## src/rtl/cpu_sequencer_if.sv

```systemverilog
// rtl/cpu_sequencer_if.sv - instruction/data memory request/acknowledge bundle for cpu_sequencer
interface cpu_sequencer_if #(
  parameter int PC_WIDTH = 8
);
  logic                imem_req;
  logic [PC_WIDTH-1:0] imem_addr;
  logic                imem_ack;
  logic [8:0]          imem_rdata;
  logic                dmem_req;
  logic                dmem_we;
  logic                dmem_ack;

  modport master (
    output imem_req, imem_addr, dmem_req, dmem_we,
    input  imem_ack, imem_rdata, dmem_ack
  );

  modport slave (
    input  imem_req, imem_addr, dmem_req, dmem_we,
    output imem_ack, imem_rdata, dmem_ack
  );
endinterface

```

## src/rtl/cpu_sequencer.sv

```systemverilog
// rtl/cpu_sequencer.sv - multi-cycle fetch/decode/exec/mem/writeback control sequencer
// Optional acknowledge watchdog enabled by defining SEQ_WATCHDOG_EN.
module cpu_sequencer #(
  parameter int PC_WIDTH = 8,
  parameter int WD_LIMIT = 15
) (
  input  logic                clk,
  input  logic                rst_n,
  input  logic                start,
  cpu_sequencer_if.master     mem,
  output logic [8:0]          instr,
  input  logic                dec_mem_read,
  input  logic                dec_mem_write,
  input  logic                dec_reg_write,
  input  logic                dec_car_write,
  input  logic                dec_halt,
  input  logic                jump,
  input  logic                branch_taken,
  input  logic [PC_WIDTH-1:0] jump_target,
  input  logic [PC_WIDTH-1:0] branch_target,
  output logic                reg_we,
  output logic                car_we,
  output logic [PC_WIDTH-1:0] pc,
  output logic                busy,
  output logic                halted,
  output logic                fault
);

  typedef enum logic [2:0] {
    S_IDLE   = 3'd0,
    S_FETCH  = 3'd1,
    S_DECODE = 3'd2,
    S_EXEC   = 3'd3,
    S_MEM    = 3'd4,
    S_WB     = 3'd5,
    S_HALT   = 3'd6
  } state_t;

  state_t              state_q, state_d;
  logic [PC_WIDTH-1:0] pc_q, pc_d;
  logic [8:0]          instr_q, instr_d;

`ifdef SEQ_WATCHDOG_EN
  localparam int WD_W = (WD_LIMIT > 1) ? $clog2(WD_LIMIT + 1) : 1;

  logic [WD_W-1:0] wd_q, wd_d;
  logic            fault_q, fault_d;
  logic            waiting;

  assign waiting = ((state_q == S_FETCH) && !mem.imem_ack) ||
                   ((state_q == S_MEM)   && !mem.dmem_ack);
`endif

  always_comb begin
    state_d = state_q;
    pc_d    = pc_q;
    instr_d = instr_q;
`ifdef SEQ_WATCHDOG_EN
    wd_d    = wd_q;
    fault_d = fault_q;
`endif
    case (state_q)
      S_IDLE: begin
        if (start) state_d = S_FETCH;
      end
      S_FETCH: begin
        if (mem.imem_ack) begin
          instr_d = mem.imem_rdata;
          state_d = S_DECODE;
        end
      end
      S_DECODE: begin
        state_d = dec_halt ? S_HALT : S_EXEC;
      end
      S_EXEC: begin
        state_d = (dec_mem_read || dec_mem_write) ? S_MEM : S_WB;
      end
      S_MEM: begin
        if (mem.dmem_ack) state_d = S_WB;
      end
      S_WB: begin
        // Jump has priority over a taken branch; otherwise fall through with natural wrap.
        if (jump)              pc_d = jump_target;
        else if (branch_taken) pc_d = branch_target;
        else                   pc_d = pc_q + 1'b1;
        state_d = S_FETCH;
      end
      S_HALT: begin
        if (start) begin
          pc_d    = '0;
`ifdef SEQ_WATCHDOG_EN
          fault_d = 1'b0;
`endif
          state_d = S_FETCH;
        end
      end
      default: state_d = S_IDLE;
    endcase

`ifdef SEQ_WATCHDOG_EN
    // The limit-th consecutive unacknowledged cycle gives up and parks in HALT.
    if (waiting) begin
      if (wd_q == WD_W'(WD_LIMIT - 1)) begin
        state_d = S_HALT;
        fault_d = 1'b1;
      end else begin
        wd_d = wd_q + 1'b1;
      end
    end
    if ((state_d != state_q) && ((state_d == S_FETCH) || (state_d == S_MEM))) begin
      wd_d = '0;
    end
`endif
  end

  always_ff @(posedge clk or negedge rst_n) begin
    if (!rst_n) begin
      state_q <= S_IDLE;
      pc_q    <= '0;
      instr_q <= '0;
`ifdef SEQ_WATCHDOG_EN
      wd_q    <= '0;
      fault_q <= 1'b0;
`endif
    end else begin
      state_q <= state_d;
      pc_q    <= pc_d;
      instr_q <= instr_d;
`ifdef SEQ_WATCHDOG_EN
      wd_q    <= wd_d;
      fault_q <= fault_d;
`endif
    end
  end

  // Requests and strobes decode straight from state so async reset drops them at once.
  assign mem.imem_req  = (state_q == S_FETCH);
  assign mem.imem_addr = pc_q;
  assign mem.dmem_req  = (state_q == S_MEM);
  assign mem.dmem_we   = (state_q == S_MEM) && dec_mem_write;
  assign reg_we        = (state_q == S_WB) && dec_reg_write;
  assign car_we        = (state_q == S_WB) && dec_car_write;
  assign instr         = instr_q;
  assign pc            = pc_q;
  assign busy          = (state_q != S_IDLE) && (state_q != S_HALT);
  assign halted        = (state_q == S_HALT);

`ifdef SEQ_WATCHDOG_EN
  assign fault = fault_q;
`else
  // WD_LIMIT has no effect without the watchdog.
  assign fault = 1'b0 & (WD_LIMIT > 0);
`endif

endmodule

```

## src/flat_wrapper.sv

```systemverilog
// flat-port wrapper written by rule: the top's interface ports become plain ports
module cpu_sequencer_flat 
#(
  parameter int PC_WIDTH = 8,
  parameter int WD_LIMIT = 15
)
  (clk, rst_n, start, instr, dec_mem_read, dec_mem_write, dec_reg_write, dec_car_write, dec_halt, jump, branch_taken, jump_target, branch_target, reg_we, car_we, pc, busy, halted, fault, mem_imem_req, mem_imem_addr, mem_dmem_req, mem_dmem_we, mem_imem_ack, mem_imem_rdata, mem_dmem_ack);
  cpu_sequencer_if #(.PC_WIDTH(PC_WIDTH)) mem_i ();
  input  logic clk;
  input  logic rst_n;
  input  logic start;
  output logic [8:0] instr;
  input  logic dec_mem_read;
  input  logic dec_mem_write;
  input  logic dec_reg_write;
  input  logic dec_car_write;
  input  logic dec_halt;
  input  logic jump;
  input  logic branch_taken;
  input  logic [PC_WIDTH-1:0] jump_target;
  input  logic [PC_WIDTH-1:0] branch_target;
  output logic reg_we;
  output logic car_we;
  output logic [PC_WIDTH-1:0] pc;
  output logic busy;
  output logic halted;
  output logic fault;
  output wire logic [$bits(mem_i.imem_req)-1:0] mem_imem_req;
  output wire logic [$bits(mem_i.imem_addr)-1:0] mem_imem_addr;
  output wire logic [$bits(mem_i.dmem_req)-1:0] mem_dmem_req;
  output wire logic [$bits(mem_i.dmem_we)-1:0] mem_dmem_we;
  input wire logic [$bits(mem_i.imem_ack)-1:0] mem_imem_ack;
  input wire logic [$bits(mem_i.imem_rdata)-1:0] mem_imem_rdata;
  input wire logic [$bits(mem_i.dmem_ack)-1:0] mem_dmem_ack;
  assign mem_imem_req = mem_i.imem_req;
  assign mem_imem_addr = mem_i.imem_addr;
  assign mem_dmem_req = mem_i.dmem_req;
  assign mem_dmem_we = mem_i.dmem_we;
  assign mem_i.imem_ack = mem_imem_ack;
  assign mem_i.imem_rdata = mem_imem_rdata;
  assign mem_i.dmem_ack = mem_dmem_ack;
  cpu_sequencer #(.PC_WIDTH(PC_WIDTH), .WD_LIMIT(WD_LIMIT)) u_core (.clk(clk), .rst_n(rst_n), .start(start), .mem(mem_i), .instr(instr), .dec_mem_read(dec_mem_read), .dec_mem_write(dec_mem_write), .dec_reg_write(dec_reg_write), .dec_car_write(dec_car_write), .dec_halt(dec_halt), .jump(jump), .branch_taken(branch_taken), .jump_target(jump_target), .branch_target(branch_target), .reg_we(reg_we), .car_we(car_we), .pc(pc), .busy(busy), .halted(halted), .fault(fault));
endmodule
```

## config.mk

```make
export PLATFORM = asap7
export DESIGN_NAME = cpu_sequencer_flat
export DESIGN_NICKNAME = d
export VERILOG_FILES = /design/src/rtl/cpu_sequencer_if.sv /design/src/rtl/cpu_sequencer.sv /design/src/flat_wrapper.sv
export SDC_FILE = /design/constraint.sdc
export NUM_CORES = 1
export LEC_CHECK = 0
export BUFFER_PORTS_ARGS = -buffer_cell BUFx3_ASAP7_75t_R
export CAP_MARGIN = 20
export CORE_MARGIN = 2
export CORE_UTILIZATION = 53
export CORNER = TC
export CTS_CLUSTER_SIZE = 14
export DETAILED_ROUTE_END_ITERATION = 8
export PLACE_DENSITY = 0.87
export SLEW_MARGIN = 20
export SYNTH_ARGS = -nofsm -noshare
export SYNTH_HDL_FRONTEND = slang
export SYNTH_SLANG_ARGS = --single-unit
export TNS_END_PERCENT = 5
```

## constraint.sdc

```tcl
# times in ps, capacitances in fF
create_clock -name clk -period 430 [get_ports clk]
set_input_delay 86 -clock clk [delete_from_list [all_inputs] [get_ports clk]]
set_output_delay 86 -clock clk [all_outputs]
set_load 2 [all_outputs]
```

== Yosys cells after proc, flatten, opt, wreduce, memory -nomap -nowiden ==
Cells that the tools add are included.

* Equality and inequality tests: 11
* Add/sub/neg operators: 1
* Mux-type cells: 10
* Reduce and logical (&&, ||, !) cells: 12

{| class="wikitable"
|+ Operators by type and width
! kind !! count
|-
| 8-bit two-way mux || 3
|-
| 3-bit one-hot mux with 6 select lines || 1
|-
| 8-bit one-hot mux with 2 select lines || 1
|-
| 3-bit two-way mux || 4
|-
| 3-bit equality test, second input constant || 3
|-
| 8-bit by 1-bit adder with 8-bit output, second input constant || 1
|-
| 3-bit by 2-bit equality test with 1-bit output, second input constant || 2
|-
| 2-bit by 1-bit != test with 1-bit output, second input constant || 3
|-
| 1-bit logical AND || 4
|-
| 2-bit AND reduction || 2
|-
| 3-bit by 1-bit equality test with 1-bit output, second input constant || 1
|-
| 3-bit zero test || 1
|-
| 3-bit != test, second input constant || 1
|-
| 3-bit AND reduction || 1
|-
| 3-bit nonzero test || 1
|-
| 2-bit != test, second input constant || 1
|-
| 2-bit nonzero test || 1
|-
| 2-bit OR reduction || 1
|-
| 1-bit logical OR || 1
|-
| 1-bit two-way mux || 1
|}

* Input port bits: 37
* Logic and storage cells: 37
* Register bits: 20

== Depth between registers and ports, before layout ==
Gate-level depths: netlist (run 1).

* Depth in word-level cells: 4
* Mapped depth: 7
* Mapped depth without buffers: 4

== Least setup slack after synthesis (run 1) ==
OpenSTA, ideal clock, no wires.

* Path type: register -> output
* From: reg u_core.state_q[2]
* To: out car_we
* Arrival time: 210.2 ps
* Data required time: 344.0 ps
* Stages on the path, launching flop included: 6
* Path slack: 133.8 ps
* Buffers on the path: 2
* Cell sequence: DFFASRHQNx1 -> BUFx3 -> INVx2 -> AND3x1 -> BUFx2 -> AND2x2

* Cells in the longest elaborated chain, start to end: 2

{| class="wikitable"
|+ RTL lines
! item !! RTL line !! RTL
|-
| from (decl) || cpu_sequencer.sv:39 || <nowiki>state_t state_q, state_d;</nowiki>
|-
| from (signal assigned) || cpu_sequencer.sv:126 || <nowiki>state_q <= state_d;</nowiki>
|-
| 3-bit equality test || cpu_sequencer.sv:142 || <nowiki>assign car_we = (state_q == S_WB) && dec_car_write;</nowiki>
|-
| 1-bit logical AND || cpu_sequencer.sv:142 ||
|-
| to (decl) || flat_wrapper.sv:23 || <nowiki>output logic car_we;</nowiki>
|}

No other way between the ends.

== Final worst setup path (run 1) ==
* From: reg u_core.state_q[0]
* To: out car_we

Same word-level chain as after synthesis.

==> flow_metrics.env, run 1 <==
export IMPL_final_common_cell="BUFx3"
export IMPL_drc=0
export IMPL_cts_tree="built"
export IMPL_arrival_ps=270
export IMPL_hold_path_class="in -> async"
export IMPL_io_pins=70
export IMPL_cp_top_family="flip-flops"
export IMPL_grt_max_degree=21
export IMPL_fmaxAchievable_ghz=2.81
export IMPL_cts_resized=0
export IMPL_design_die_area_um2=106
export IMPL_dr_first_iter_drc_count=52
export IMPL_cap_violations=0
export IMPL_die_w_um=10.3
export IMPL_skew_ps=4.91
export IMPL_max_slew_margin_pct=52.4
export IMPL_cts_setup_buffers=0
export IMPL_nets=275
export IMPL_ys_flop_type="DFFASRHQNx1"
export IMPL_drt_total_wl_um=530
export IMPL_whs_ps=34.2
export IMPL_holdBufCountCts=0
export IMPL_start_kind="flip-flop"
export IMPL_status="complete, no violations"
export IMPL_critical_path_class="reg -> out"
export IMPL_grt_overflow=0
export IMPL_synth_area_um2=20.9
export IMPL_synth_yosys_warnings=1
export IMPL_start_util_pct=56.7
export IMPL_worstSkewPairLatency_ps=47
export IMPL_gp_congestion=0.505
export IMPL_syn2layout_area_growth_pct=32.8
export IMPL_syn_avg_cell_area_um2=0.127
export IMPL_synth_cell_type_count=31
export IMPL_layout_setup_ws_ps=73.8
export IMPL_rows=22
export IMPL_stdcell_area_um2=27.8
export IMPL_grt_pass1_wl_um=850
export IMPL_dp_slack_ps=134
export IMPL_maxSlewViolCount=0
export IMPL_worst_pin_slew_ps=152
export IMPL_finalCritPeriodShare_pct=82.8
export IMPL_grt_pass1_vias=1720
export IMPL_synthArstFlopShare_pct=100
export IMPL_fin_crit_ps=356
export IMPL_portBuffers=68
export IMPL_cp_slowest_cell="DFFASRHQNx1"
export IMPL_num_antenna_cells=0
export IMPL_syn_inst=165
export IMPL_critPathBufInv=2
export IMPL_track_usage_pct=6.02
export IMPL_ys_ff_latch=20
export IMPL_routed_via_density=6.37
export IMPL_fillCellCount=201
export IMPL_setup_violations=0
export IMPL_dp_hpwl_um=447
export IMPL_htreeDepth=1
export IMPL_crit_chain="INVx1, AND3x1, AND2x2, BUFx3"
export IMPL_hold_viol_final=0
export IMPL_post_dp_cell_area_um2=27.5
export IMPL_drive_gt1_share_pct=45.1
export IMPL_mostFrequentLayoutCells="BUFx3 (69), INVx1 (24), DFFASRHQNx1 (20), TIEHIx1 (20), OA21x2 (14)"
export IMPL_clk_pin_slew_worst_paths_ps=38
export IMPL_cts_made_buffers=3
export IMPL_irDropWorstVdd_mv=3.43
export IMPL_leakagePower_uw=0.0211
export IMPL_wl_per_cell_um=1.89
export IMPL_cp_end_kind="output pin"
export IMPL_p_per_area_mw_per_mm2=12900
export IMPL_cts_sinks=20
export IMPL_ys_seq_area_share_pct=36.3
export IMPL_clockBufferDepth=2
export IMPL_grt_setup_unrepaired="false"
export IMPL_final_util_pct=75.3
export IMPL_design_core_area_um2=36.9
export IMPL_tns_ps=0
export IMPL_ant_nets=0
export IMPL_die_height_um=10.3
export IMPL_firstDrtPassIters=4
export IMPL_path_max_fanout=11
export IMPL_cpPeakStageDelay_ps=97
export IMPL_required_ps=344
export IMPL_via_count=1790
export IMPL_cts_root_buf="BUFx2"
where the power goes:
| group | total [uW] | switching, uW | internal [uW] |
|---|---|---|---|
| clock network | 26.1 | 17.9 | 8.23 |
| registers | 122 | 33.0 | 88.7 |
| logic | 209 | 96.3 | 113 |
registers in the layout, indices dropped and copies added (netlist names):
name and count:
u_core.instr 9, u_core.mem.imem_addr 8, u_core.state_q 3
Yosys cell counts, types with 2 or more instances:
cell type,instances,share of area (%)
OA31x2,2,2.1
AO21x1,9,3.8
OR4x1,4,2.0
DFFASRHQNx1,20,36
AND3x1,6,2.5
OA211x2,3,1.7
AND2x2,8,3.3
OR3x1,7,2.9
AO22x1,2,1.3
AOI22x1,2,1.4
BUFx3,3,1.3
AOI21x1,2,1.1
AO32x1,6,3.3
OA21x2,14,6.8
AND4x1,2,0.98
XNOR2x2,4,3.1
OAI21x1,7,3.9
INVx1,24,5.0
NAND2x1,13,5.4
BUFx2,16,5.6
metrics by stage:
step / instances / power, uW
after global routing: 281 / 372
after floorplan: 184 / 275
after global placement: 277 / 331
after detailed placement: 277 / 335
after CTS: 281 / 359
final: 281 / 357
path summary, 6_finish.rpt:
path | start | end | slack, ps | cells past startpoint
min reg2reg | u_core.instr[3] | u_core.instr[3] | 68 | 2
max | u_core.state_q[0] | car_we | 74 | 4
max reg2reg | u_core.state_q[2] | u_core.instr[8] | 128 | 4
min | rst_n | u_core.mem.imem_addr[3] | 34 | 1
min in group clk | mem_imem_ack | u_core.state_q[1] | 51 | 2
max in group asynchronous | rst_n | u_core.mem.imem_addr[7] | 374 | 1
kinds of logic after synthesis:
| kind of cell | synth area share, % |
|---|---|
| buf+inv | 12.8 |
| compound gates | 27.3 |
| flops | 36.3 |
| simple gates | 20.1 |
| other cells | 0.418 |
| xor+xnor | 3.07 |
layout make-up:
type	instances	area [um2]	area share (%)
multi-input combinational	98	10.6	38.0
tap	44	1.28	4.62
tie	21	0.919	3.31
inverter	25	1.11	3.99
timing repair buffer	69	6.04	21.7
clock inverter	1	0.0729	0.262
sequential	20	7.58	27.3
clock buffer	3	0.219	0.787
metal layers:
metal  vias to the layer above  wire length [um]  track usage, %
M7                           -                 0               0
M1                         673                 -               -
M3                         162               230            11.2
M5                           0                53            3.93
M2                         913               187            12.2
M6                           0                 0               0
M4                          42                57            2.15
Note: power is estimated with default switching activity, not from simulation.
==> run 2: changes to the inputs <==
- CORE_UTILIZATION: 53 -> 49
- PLACE_DENSITY: 0.87 -> 0.81
- clock period: 430 -> 350 ps (I/O delays scaled with it)
==> flow_metrics.env, run 2 (synthesis gave the netlist of run 1 again) <==
export IMPL_ant_nets=0
export IMPL_clockBufferDepth=2
export IMPL_firstDrtPassIters=3
export IMPL_finalCritPeriodShare_pct=94.8
export IMPL_grt_pass1_wl_um=795
export IMPL_largest_reg_flops=9
export IMPL_drt_total_wl_um=504
export IMPL_drc=0
export IMPL_htreeDepth=1
export IMPL_final_common_cell="BUFx3"
export IMPL_worstSkewPairLatency_ps=46
export IMPL_track_usage_pct=5.49
export IMPL_die_w_um=10.5
export IMPL_cp_slowest_cell="DFFASRHQNx1"
export IMPL_grt_overflow=0
export IMPL_status="complete, no violations"
export IMPL_fin_total_pwr_uw=446
export IMPL_grt_pass1_vias=1583
export IMPL_hold_path_class="in -> async"
export IMPL_hold_viol_final=0
export IMPL_path_max_fanout=10
export IMPL_fmaxAchievable_ghz=3.01
export IMPL_grt_setup_unrepaired="false"
export IMPL_num_antenna_cells=0
export IMPL_fin_crit_ps=332
export IMPL_skew_ps=3.73
export IMPL_clk_pin_slew_worst_paths_ps=33
export IMPL_rows=23
export IMPL_irDropWorstVdd_mv=4.19
export IMPL_m2_length_um=165
export IMPL_start_kind="flip-flop"
export IMPL_routed_via_density=6.13
export IMPL_grt_max_degree=21
export IMPL_cts_resized=0
export IMPL_setup_violations=0
export IMPL_seq_area_um2=7.58
export IMPL_final_util_pct=69.6
export IMPL_io_pins=70
export IMPL_max_slew_margin_pct=52.9
export IMPL_dp_hpwl_um=426
export IMPL_cts_made_buffers=3
export IMPL_cpPeakStageDelay_ps=94
export IMPL_holdBufCountCts=0
export IMPL_gp_congestion=0.529
export IMPL_cts_setup_buffers=0
export IMPL_top_layer="M5"
export IMPL_via_count=1740
export IMPL_cp_end_kind="output pin"
export IMPL_multi_input_area_um2=10.6
export IMPL_stdcell_area_um2=28.0
export IMPL_worst_pin_slew_ps=151
export IMPL_p_per_area_mw_per_mm2=15900
export IMPL_tns_ps=0
export IMPL_required_ps=280
export IMPL_cap_violations=0
export IMPL_design_die_area_um2=111
export IMPL_cts_tree="built"
export IMPL_cts_sinks=20
export IMPL_design_core_area_um2=40.2
export IMPL_syn2layout_area_growth_pct=34.0
export IMPL_dr_first_iter_drc_count=43
export IMPL_drive_gt1_share_pct=45.4
export IMPL_die_height_um=10.5
export IMPL_portBuffers=68
export IMPL_start_util_pct=52.0
export IMPL_leakagePower_uw=0.0214
export IMPL_fillCellCount=225
export IMPL_crit_chain="INVx2, AND3x1, AND2x2, BUFx3"
export IMPL_nets=276
export IMPL_critical_path_class="reg -> out"
export IMPL_cts_root_buf="BUFx2"
export IMPL_arrival_ps=262
export IMPL_wl_m4_um=69
export IMPL_mostFrequentLayoutCells="BUFx3 (70), INVx1 (24), DFFASRHQNx1 (20), TIEHIx1 (20), OA21x2 (14)"
export IMPL_maxSlewViolCount=0
export IMPL_wl_m3_um=219
export IMPL_post_dp_cell_area_um2=27.6
export IMPL_wl_per_cell_um=1.77
-- run 2: cell count changes in the layout (fill, tap and decap cells not counted) --
cell	delta
BUFx8	+1
INVx3	-1
BUFx3	+1
-- run 2: layout make-up --
class                      instances  area share, %
inverter                          25           3.95
tie                               21           3.28
tap                               46           4.79
clock buffer                       4           1.40
timing repair buffer              70           21.9
sequential                        20           27.1
multi-input combinational         98           37.7
-- run 2: final timing paths --
kind	start	end	slack, ps	cells past startpoint
min reg2reg	u_core.instr[4]	u_core.instr[4]	69	2
min in group clk	jump_target[3]	u_core.mem.imem_addr[3]	38	3
max in group asynchronous	rst_n	u_core.mem.imem_addr[3]	310	1
max reg2reg	u_core.state_q[2]	u_core.instr[5]	49	4
min	rst_n	u_core.state_q[0]	19	1
max	u_core.state_q[2]	mem_dmem_we	18	4
-- run 2: worst max-delay path: cells and delay by family (launching register included) --
kind / cells / cell delay (ps)
and+or+nand+nor: 2 / 64
DFF: 1 / 94
buffers and inverters: 2 / 54
-- run 2: stage by stage --
step | hold slack (ps) | instances | setup WS [ps]
2_1_floorplan | 48.8 | 184 | 69.8
3_3_place_gp | 71.2 | 280 | 62.5
3_5_place_dp | 71.1 | 280 | 58.8
4_1_cts | 19.5 | 284 | 19.5
5_1_grt | 18.8 | 284 | 7.09
6_report | 19.5 | 284 | 18.1
-- run 2: power breakdown --
| group | switching [uW] | internal [uW] |
|---|---|---|
| registers | 35.4 | 109 |
| logic | 122 | 141 |
| clock network | 20.2 | 18.4 |
| total | 177 | 269 |
-- run 2: metal layers --
layer  vias to the layer above  track usage (%)
M1                         675                -
M6                           0                0
M3                         136             9.92
M2                         887             10.5
M4                          42             3.54
M7                           -                0
M5                           0             3.26
==> run 3: changes to the inputs <==
- clock period: 350 -> 365 ps (I/O delays scaled with it)
==> flow_metrics.env, run 3 (synthesis gave the netlist of run 1 again) <==
export IMPL_status="complete, no violations"
export IMPL_setup_violations=0
export IMPL_mostFrequentLayoutCells="BUFx3 (69), INVx1 (24), DFFASRHQNx1 (20), TIEHIx1 (20), OA21x2 (14)"
export IMPL_wl_m3_um=227
export IMPL_grt_overflow=0
export IMPL_start_kind="flip-flop"
export IMPL_arrival_ps=273
export IMPL_start_util_pct=52.0
export IMPL_tns_ps=0
export IMPL_grt_max_degree=21
export IMPL_leakagePower_uw=0.0211
export IMPL_dr_first_iter_drc_count=74
export IMPL_worst_pin_slew_ps=148
export IMPL_portBuffers=68
export IMPL_rows=23
export IMPL_fin_crit_ps=346
export IMPL_drt_total_wl_um=516
export IMPL_nets=275
export IMPL_die_height_um=10.5
export IMPL_cts_made_buffers=3
export IMPL_num_antenna_cells=0
export IMPL_track_usage_pct=5.50
export IMPL_via_count=1756
export IMPL_grt_setup_unrepaired="false"
export IMPL_cts_resized=0
export IMPL_grt_pass1_vias=1652
export IMPL_routed_via_density=6.20
export IMPL_cts_tree="built"
export IMPL_clockBufferDepth=2
export IMPL_ant_nets=0
export IMPL_stdcell_area_um2=27.8
export IMPL_clk_pin_slew_worst_paths_ps=37
export IMPL_firstDrtPassIters=3
export IMPL_cts_sinks=20
export IMPL_m2_length_um=172
export IMPL_wl_m4_um=67
export IMPL_largest_reg_flops=9
export IMPL_dp_hpwl_um=429
export IMPL_dp_cells=279
export IMPL_cts_setup_buffers=0
export IMPL_critical_path_class="reg -> out"
export IMPL_required_ps=292
export IMPL_post_dp_cell_area_um2=27.5
export IMPL_cap_violations=0
export IMPL_irDropWorstVdd_mv=3.77
export IMPL_wl_per_cell_um=1.82
export IMPL_holdBufCountCts=0
export IMPL_grt_pass1_wl_um=804
export IMPL_finalCritPeriodShare_pct=94.7
export IMPL_skew_ps=4.24
export IMPL_worstSkewPairLatency_ps=47
export IMPL_layout_cells_non_filler=283
export IMPL_cp_end_kind="output pin"
export IMPL_hold_path_class="in -> async"
export IMPL_cts_root_buf="BUFx2"
export IMPL_drc=0
export IMPL_htreeDepth=1
export IMPL_hold_viol_final=0
export IMPL_gp_congestion=0.522
export IMPL_fmaxAchievable_ghz=2.89
export IMPL_design_die_area_um2=111
export IMPL_max_slew_margin_pct=53.8
export IMPL_maxSlewViolCount=0
export IMPL_drive_gt1_share_pct=45.1
export IMPL_p_per_area_mw_per_mm2=15100
export IMPL_path_max_fanout=11
export IMPL_multi_input_area_um2=10.6
export IMPL_final_common_cell="BUFx3"
export IMPL_die_w_um=10.5
export IMPL_fillCellCount=231
export IMPL_seq_area_um2=7.58
export IMPL_io_pins=70
export IMPL_syn2layout_area_growth_pct=33.1
export IMPL_design_core_area_um2=40.2
run 3: cell count changes in the layout (fill, tap and decap cells not counted), sizes merged:
cell	before	now
BUF	74	72
INV	25	26
run 3: path summary, 6_finish.rpt:
| path | startpoint | endpoint | slack [ps] | cells after the start |
|---|---|---|---|---|
| setup / recovery | u_core.state_q[0] | reg_we | 19 | 4 |
| hold / removal | rst_n | u_core.instr[3] | 21 | 1 |
| setup reg to reg | u_core.state_q[2] | u_core.instr[0] | 69 | 4 |
| hold reg to reg | u_core.instr[4] | u_core.instr[4] | 68 | 2 |
| max in group asynchronous | rst_n | u_core.mem.imem_addr[3] | 322 | 1 |
| min in group clk | mem_imem_ack | u_core.state_q[1] | 39 | 2 |
run 3: stage by stage:
| step | utilization [%] | hold slack [ps] | total power [uW] | worst slack, ps |
|---|---|---|---|---|
| 2_1_floorplan | - | 51.8 | 325 | 81.8 |
| 3_3_place_gp | 68.4 | 71.3 | 392 | 78.6 |
| 3_5_place_dp | 68.4 | 70.8 | 393 | 74.9 |
| 4_1_cts | 69.2 | 20.2 | 423 | 19.5 |
| 5_1_grt | 69.2 | 20.2 | 437 | 11.1 |
| 6_report | 69.2 | 21.4 | 420 | 19.3 |
run 3: routing by layer:
layer | part of all wire, % | vias up | global-route usage [%]
M1 | - | 673 | -
M2 | 33 | 895 | 11.2
M3 | 44 | 150 | 10.3
M4 | 13 | 38 | 2.33
M5 | 9.5 | 0 | 3.11
M6 | 0 | 0 | 0
M7 | 0 | - | 0
run 3: layout make-up:
| type | instances | area share [%] |
|---|---|---|
| clock inverters | 1 | 0.262 |
| repair buffers | 69 | 21.7 |
| tie cells | 21 | 3.30 |
| multi-input cells | 98 | 37.9 |
| clock buffers | 3 | 0.786 |
| inverters | 25 | 3.98 |
| flip-flops and latches | 20 | 27.2 |
| well taps | 46 | 4.82 |
run 3: worst max-delay path, cell delays in order (launching register included):
cell and delay [ps]:
DFFASRHQNx1 97, INVx1 42, AND3x1 42, AND2x2 25
BUFx3 18
run 3: where the power goes:
part	internal, uW	total [uW]	switching [uW]
Sequential	105	143	38.4
Combinational	133	246	113
Clock	9.70	30.7	21.0
Total	247	420	172
